### config.mk
export PLATFORM = asap7
export DESIGN_NAME = wb_stage
export DESIGN_NICKNAME = d
export VERILOG_FILES = /design/src/rtl/wb_stage_pkg.sv /design/src/rtl/wb_stage_load_ext.sv /design/src/rtl/wb_stage.sv
export SDC_FILE = /design/constraint.sdc
export NUM_CORES = 1
export LEC_CHECK = 0
export CORE_MARGIN = 1.5
export CORE_UTILIZATION = 62
export CORNER = TC
export DETAILED_ROUTE_END_ITERATION = 7
export DONT_BUFFER_PORTS = 1
export PLACE_DENSITY = 0.79
export SLEW_MARGIN = 20
export SYNTH_ARGS = -nofsm -noshare
export SYNTH_HDL_FRONTEND = slang
export SYNTH_SLANG_ARGS = --single-unit
### constraint.sdc
# times in ps, capacitances in fF
create_clock -name clk -period 448 [get_ports clk]
set_input_delay 89.6 -clock clk [delete_from_list [all_inputs] [get_ports clk]]
set_output_delay 89.6 -clock clk [all_outputs]
set_load 5 [all_outputs]
### src/rtl/wb_stage_pkg.sv
// Shared types and constants for the writeback stage: load funct3 codes,
// FSM states and the record of a load waiting for its memory response.
package wb_stage_pkg;

   localparam int XLEN = 64;
   localparam logic [4:0] REG_X0 = 5'd0;

   typedef enum logic [2:0] {
      LD_LB  = 3'b000,
      LD_LH  = 3'b001,
      LD_LW  = 3'b010,
      LD_LD  = 3'b011,
      LD_LBU = 3'b100,
      LD_LHU = 3'b101,
      LD_LWU = 3'b110
   } ld_funct3_e;

   typedef enum logic {
      WB_IDLE    = 1'b0,
      WB_WAIT_LD = 1'b1
   } wb_state_e;

   typedef struct packed {
      logic [XLEN-1:0] pc;
      logic            rd_wen;
      logic [4:0]      rd_idx;
      logic [2:0]      funct3;
      logic [2:0]      off;
   } pend_ld_t;

endpackage

### src/rtl/wb_stage_load_ext.sv
// Combinational load data extraction: picks the byte/half/word lane from an
// aligned doubleword and sign- or zero-extends it. Reused by the misaligned-load path.
module wb_load_ext
   import wb_stage_pkg::*;
(
   input  logic [2:0]      funct3_i,
   input  logic [2:0]      off_i,
   input  logic [XLEN-1:0] rdata_i,
   output logic [XLEN-1:0] result_o
);

   logic [7:0]  byte_v;
   logic [15:0] half_v;
   logic [31:0] word_v;
   logic [5:0]  byte_lsb;
   logic [5:0]  half_lsb;
   logic [5:0]  word_lsb;

   // Offset bits finer than the access size are dropped, so misaligned
   // addresses silently select the containing naturally-aligned lane.
   always_comb begin
      byte_lsb = {off_i, 3'b000};
      half_lsb = {off_i[2:1], 4'b0000};
      word_lsb = {off_i[2], 5'b00000};
      byte_v   = rdata_i[byte_lsb +: 8];
      half_v   = rdata_i[half_lsb +: 16];
      word_v   = rdata_i[word_lsb +: 32];
   end

   always_comb begin
      result_o = rdata_i;
      case (funct3_i)
         LD_LB:   result_o = {{(XLEN-8){byte_v[7]}}, byte_v};
         LD_LH:   result_o = {{(XLEN-16){half_v[15]}}, half_v};
         LD_LW:   result_o = {{(XLEN-32){word_v[31]}}, word_v};
         LD_LBU:  result_o = {{(XLEN-8){1'b0}}, byte_v};
         LD_LHU:  result_o = {{(XLEN-16){1'b0}}, half_v};
         LD_LWU:  result_o = {{(XLEN-32){1'b0}}, word_v};
         default: result_o = rdata_i;
      endcase
   end

endmodule

### src/rtl/wb_stage.sv
// Writeback stage: registers MEM results, waits for load data, drives the
// regfile write port, emits commit pulses and counts retired instructions.
module wb_stage
   import wb_stage_pkg::*;
#(
   parameter int INSTRET_W = 64
) (
   input  logic                 clk,
   input  logic                 rst,
   input  logic                 mem_valid_i,
   output logic                 wb_ready_o,
   input  logic [XLEN-1:0]      mem_pc_i,
   input  logic                 mem_rd_wen_i,
   input  logic [4:0]           mem_rd_idx_i,
   input  logic [XLEN-1:0]      mem_alu_res_i,
   input  logic                 mem_is_load_i,
   input  logic [2:0]           mem_ld_funct3_i,
   input  logic                 dmem_rvalid_i,
   input  logic [XLEN-1:0]      dmem_rdata_i,
   output logic                 rd_wen_o,
   output logic [4:0]           rd_idx_o,
   output logic [XLEN-1:0]      rd_wdata_o,
   output logic                 commit_valid_o,
   output logic [XLEN-1:0]      commit_pc_o,
   output logic [INSTRET_W-1:0] instret_o
);

   wb_state_e             state_q, state_d;
   pend_ld_t              pend_q, pend_d;
   logic                  rd_wen_q, rd_wen_d;
   logic [4:0]            rd_idx_q, rd_idx_d;
   logic [XLEN-1:0]       rd_wdata_q, rd_wdata_d;
   logic                  commit_valid_q, commit_valid_d;
   logic [XLEN-1:0]       commit_pc_q, commit_pc_d;
   logic [INSTRET_W-1:0]  instret_q, instret_d;
   logic [XLEN-1:0]       ld_data;

   wb_load_ext u_load_ext (
      .funct3_i (pend_q.funct3),
      .off_i    (pend_q.off),
      .rdata_i  (dmem_rdata_i),
      .result_o (ld_data)
   );

   // Index, data and PC hold between retires; strobes default low.
   always_comb begin
      state_d        = state_q;
      pend_d         = pend_q;
      rd_wen_d       = 1'b0;
      rd_idx_d       = rd_idx_q;
      rd_wdata_d     = rd_wdata_q;
      commit_valid_d = 1'b0;
      commit_pc_d    = commit_pc_q;
      instret_d      = instret_q;

      case (state_q)
         WB_IDLE: begin
            if (mem_valid_i) begin
               if (mem_is_load_i) begin
                  pend_d.pc     = mem_pc_i;
                  pend_d.rd_wen = mem_rd_wen_i;
                  pend_d.rd_idx = mem_rd_idx_i;
                  pend_d.funct3 = mem_ld_funct3_i;
                  pend_d.off    = mem_alu_res_i[2:0];
                  state_d       = WB_WAIT_LD;
               end else begin
                  commit_valid_d = 1'b1;
                  commit_pc_d    = mem_pc_i;
                  rd_wen_d       = mem_rd_wen_i && (mem_rd_idx_i != REG_X0);
                  rd_idx_d       = mem_rd_idx_i;
                  rd_wdata_d     = mem_alu_res_i;
               end
            end
         end
         WB_WAIT_LD: begin
            if (dmem_rvalid_i) begin
               commit_valid_d = 1'b1;
               commit_pc_d    = pend_q.pc;
               rd_wen_d       = pend_q.rd_wen && (pend_q.rd_idx != REG_X0);
               rd_idx_d       = pend_q.rd_idx;
               rd_wdata_d     = ld_data;
               state_d        = WB_IDLE;
            end
         end
         default: state_d = WB_IDLE;
      endcase

      if (commit_valid_d) begin
         instret_d = instret_q + INSTRET_W'(1);
      end
   end

   always_ff @(posedge clk) begin
      if (rst) begin
         state_q        <= WB_IDLE;
         pend_q         <= '0;
         rd_wen_q       <= 1'b0;
         rd_idx_q       <= '0;
         rd_wdata_q     <= '0;
         commit_valid_q <= 1'b0;
         commit_pc_q    <= '0;
         instret_q      <= '0;
      end else begin
         state_q        <= state_d;
         pend_q         <= pend_d;
         rd_wen_q       <= rd_wen_d;
         rd_idx_q       <= rd_idx_d;
         rd_wdata_q     <= rd_wdata_d;
         commit_valid_q <= commit_valid_d;
         commit_pc_q    <= commit_pc_d;
         instret_q      <= instret_d;
      end
   end

   assign wb_ready_o     = (state_q == WB_IDLE);
   assign rd_wen_o       = rd_wen_q;
   assign rd_idx_o       = rd_idx_q;
   assign rd_wdata_o     = rd_wdata_q;
   assign commit_valid_o = commit_valid_q;
   assign commit_pc_o    = commit_pc_q;
   assign instret_o      = instret_q;

endmodule

After elaboration in Yosys (flattened, before gate mapping)
Index checks and enable logic that the tools add are counted.
- bits of input ports: 206
- output and inout bits: 200
- logic and storage cells: 57
- flip-flop bits (word level): 276
- add/subtract/negate cells: 1
- eq/ne operators: 8
- muxes and demuxes: 25
- bitwise gates (word level): 1
- shift operators: 3
- reduce and logical (&&, ||, !) cells: 7
- operator list (cell ; count):
    2-to-1 mux 64 bit ; 6
    one-hot mux 64 bit (6 select lines) ; 1
    one-hot mux 64 bit (2 select lines) ; 2
    adder 64 x 1 -> 64 bit (second input constant) ; 1
    variable part select 64 x 7 -> 16 bit ; 1
    variable part select 64 x 7 -> 32 bit ; 1
    variable part select 64 x 7 -> 8 bit ; 1
    2-to-1 mux 5 bit ; 3
    one-hot mux 5 bit (2 select lines) ; 1
    nonzero test 5 bit ; 2
    == test 3 bit (second input constant) ; 3
    2-to-1 mux 1 bit ; 9
    != test 2 bit (second input constant) ; 3
    one-hot mux 1 bit (2 select lines) ; 3
    AND reduction 3 bit ; 2
    == test 3 x 1 -> 1 bit (second input constant) ; 1
    == test 3 x 2 -> 1 bit (second input constant) ; 1
    zero test 3 bit ; 1
    logical AND 1 bit ; 2
    inverter 1 bit ; 1

Depth between registers and ports, before layout
- depth after elaboration: 5
- mapped depth: 9
- mapped depth without buffers: 6

Hierarchy
Synthesis repeated with hierarchy kept, for this count alone.
- cell total of the unflattened synthesis: 1989
- area, all modules: 234.651 µm²
- by module, submodules not included (module ; seq. area each (µm²) ; instances ; area an instance (µm²) ; cells each):
    wb_stage ; 80.482 ; 1 ; 199.002 ; 1625
    wb_load_ext ; 0.000 ; 1 ; 35.648 ; 364

Worst setup path before layout
Ideal clock, no wire load.
- path kind: reg-to-reg
- start point: reg state_q
- end point: reg rd_wdata_q[17], in the netlist rd_wdata_o[17]
- library setup time: 20.1 ps
- path buffers: 2
- data required time: 427.9 ps
- cell stages (with the launch flop): 9
- arrival time: 344.9 ps
- period minus slack after synthesis: 365.0 ps
- path slack: 83.0 ps
- path through: DFFHQNx1 > BUFx2 > INVx1 > AO22x1 > NAND2x1 > INVx1 > BUFx3 > OAI21x1 > OAI22x1
- longest elaborated chain between the ends: 3
- elaborated cells on any way between the ends: 6
- those cells by class: eq/ne: 3; mux: 1; bitwise: 1; reduce/logical: 1
- ends and longest elaborated chain (element ; line ; RTL):
    start, declared ; wb_stage.sv:28 ; wb_state_e state_q, state_d;
    start signal, assigned ; wb_stage.sv:104 ; state_q <= state_d;
    inverter 1 bit (no line) ; -- ;
    != test 2 bit (no line) ; -- ;
    AND reduction 3 bit (no line) ; -- ;
    end signal, assigned ; wb_stage.sv:108 ; rd_wdata_q <= rd_wdata_d;
    end, declared ; wb_stage.sv:32 ; logic [XLEN-1:0] rd_wdata_q, rd_wdata_d;
Parallel ways exist; a longest one is shown, timed or not.
A chain may end at the register's enable or synchronous reset.

Worst setup path after layout
- start point: reg state_q
- end point: reg rd_wdata_q[43], in the netlist rd_wdata_o[43]
The elaborated chain is that of the path after synthesis.

==> flow_summary.ini <==
[layout]
area_growth_syn_to_layout_pct = 4.07
final.fill_count = 1712
final_common_cell = DFFHQNx1_ASAP7_75t_R
layout-drive-gt1-share = 0.369
layout.cells.most_common_list = 275 x DFFHQNx1_ASAP7_75t_R, 255 x INVx1_ASAP7_75t_R, 210 x OA211x2_ASAP7_75t_R
diodes = 0
final_core_util = 0.660
final_cell_count_no_fill = 1900
final_nets = 1951

[detailed_routing]
via_count = 16237
drtIter0Drc = 434
drc = 0
avgRoutedWirePerCell_um = 2.88
drtAntennaViolNets = 0
drt_pass_1_iters = 4
post_drt_via_cell_ratio = 8.55
drt-total-wl_um = 5470

[synthesis]
syn-num-nets = 1980
post_synth_inst_count = 1774
share_of_yosys_cell_area_claimed_by_the_top_area_cell_type = 0.370
avgSynthCellArea_um2 = 0.123
synth.top_cells.by_area = DFFHQNx1_ASAP7_75t_R 37%, OA211x2_ASAP7_75t_R 11%, NAND2x1_ASAP7_75t_R 8.1%
ys_ff_latch = 276
synth_top_flop_cell = DFFHQNx1_ASAP7_75t_R
post_synth_instance_area_um2 = 217
synth.yosys.warnings = 1
synth_top_area_cell = DFFHQNx1_ASAP7_75t_R
ys_async_sr_fraction = 0
synth.yosys.seq_area_share = 0.370
synth_cell_type_count = 32

[timing]
timing.clock.skew_ps = 6.90
setup-tns-final_ps = 0
min_period_ps = 436
maxClockFrequency_ghz = 2.29
report.final.setup_viol = 0
max_slew_margin = 0.0730
timing.final.hold_violations = 0
tightest_slew_ps = 297
period_share = 0.973
final-max-slew-violation-count = 0
grt_setup_unrepaired = false

[cts]
tritoncts = done
cts_max_path_buffers = 3
clk_latency_ps = 95
htreeDepth = 2
num_cts_buffers = 34
clkSlewWorstSetupHoldPaths_ps = 15
post_cts_resize_count = 0
clock_sink_count = 276
cts.root.buffer_cell = BUFx4_ASAP7_75t_R

[critical_path]
max_fanout_on_critical_path = 81
worstSetupStartpointType = flop
setup.worst_path.end_class = flop
r2r_cells = 7
timing.critical_path.max_delay_family = compound AO/OA/AOI/OAI gates
timing.critical_path.arrival_ps = 508
cp_cell_sequence = INVx4 -> BUFx10 -> BUFx24 -> BUFx24 -> OA211x2 -> OA211x2 -> OAI22x1
setup.worst_path.start = state_q
worstPathRequired_ps = 520
max_stage_delay_ps = 71
critical_path_class = reg -> reg
critical_path_depth = 7
timing.critical_path.slowest_stage_cell = BUFx24_ASAP7_75t_R
crit_path_buffers_inverters = 4
worstReg2RegStart = state_q

[power]
cellPowerDensity_nw_per_um2 = 7620
vdd.ir_drop.worst_uv = 2640
total_power_consumption_of_the_routed_design_mw = 1.72
leakagePower_nw = 206

[grt]
via_count_of_the_first_global_routing_pass = 14152
grt_first_pass_wirelength_um = 8030
grt_max_degree = 144
global_route.usage.total = 0.130
grt-ovfl-total = 0

[hold_path]
whs_path_depth = 2
tightest_hold_check_type = in -> reg
hold_start = mem_alu_res_i[44]

[placement]
dp.cells = 1795
portBuffers = 0
dp.final_hpwl_um = 3870
gp_congestion = 0.598

[floorplan]
initial_utilization = 0.634
die_area_um2 = 472
die_height_um = 21.7
placeableCoreArea_um2 = 343
die-width_um = 21.7
placement_rows = 68
ios = 406

[flow_run]
drv_cap = 0

[run_status]
run_status = completed
[synth_stat cells, drive strengths merged, types with 2 or more instances]
library cell,count
AOI21,15
AO221,17
AND3,29
OR4,41
OR5,26
NOR3,2
OAI21,79
BUF,138
NAND2,202
NOR2,10
OR2,20
OR3,62
AOI221,3
AOI211,2
XNOR2,33
AO21,47
AND2,122
OAI22,44
OA21,135
INV,258
OA211,207
DFFHQN,276
[per-stage QoR]
step	hold WS (ps)	cell area, um2	setup WS [ps]
after floorplan	50.2	217	83.0
after global placement	51.6	214	49.2
after detailed placement	52.1	214	44.7
after CTS	0.0857	225	39.0
after global routing	0.123	226	28.2
final	4.45	226	12.1
[flip-flops by register name, indices dropped and copies added (netlist names)]
signal          cells
instret_o          64
pend_q             76
state_q             1
commit_valid_o      1
rd_wdata_o         64
rd_wen_o            1
commit_pc_o        64
rd_idx_o            5
[logic make-up after synthesis]
| group | after synthesis | share of synthesized area |
|---|---|---|
| compound gates | 553 | 0.292 |
| simple gates | 516 | 0.215 |
| buf+inv | 396 | 0.0989 |
| flops | 276 | 0.370 |
| xor+xnor | 33 | 0.0244 |
[path summary, 6_finish.rpt]
path	end	slack, ps
max	rd_wdata_o[43]	12
min	rd_wdata_o[44]	4
max reg2reg	rd_wdata_o[43]	12
min reg2reg	rd_wdata_o[28]	52
[where the power goes]
group | internal, mW | switching (mW) | leakage (nW)
logic | 0.133 | 0.188 | 134
clock network | 0.329 | 0.257 | 10.5
registers | 0.789 | 0.0278 | 61.5
[routing by layer]
layer	vias to the layer above	global-route usage	routed length (um)
M1	6003	-	-
M2	8496	0.276	1750
M3	1416	0.235	2370
M4	320	0.0754	902
M5	2	0.0606	449
M6	0	0	0
M7	-	0	0
[timing repair]
item | CTS | global route
setup endpoints to repair | 0 | 49
setup buffers | 0 | 0
hold buffers | 40 | 5
hold endpoints to repair | 49 | 5
[cell type report]
class                   instances  area (um2)  share of cell area
multi-input cells            1105         116               0.512
flip-flops and latches        276        80.5               0.356
inverters                     258        11.4              0.0503
clock buffers                  55        8.00              0.0354
repair buffers                 70        6.63              0.0293
well taps                     136        3.97              0.0175
Power figures use the tool's default switching activity.
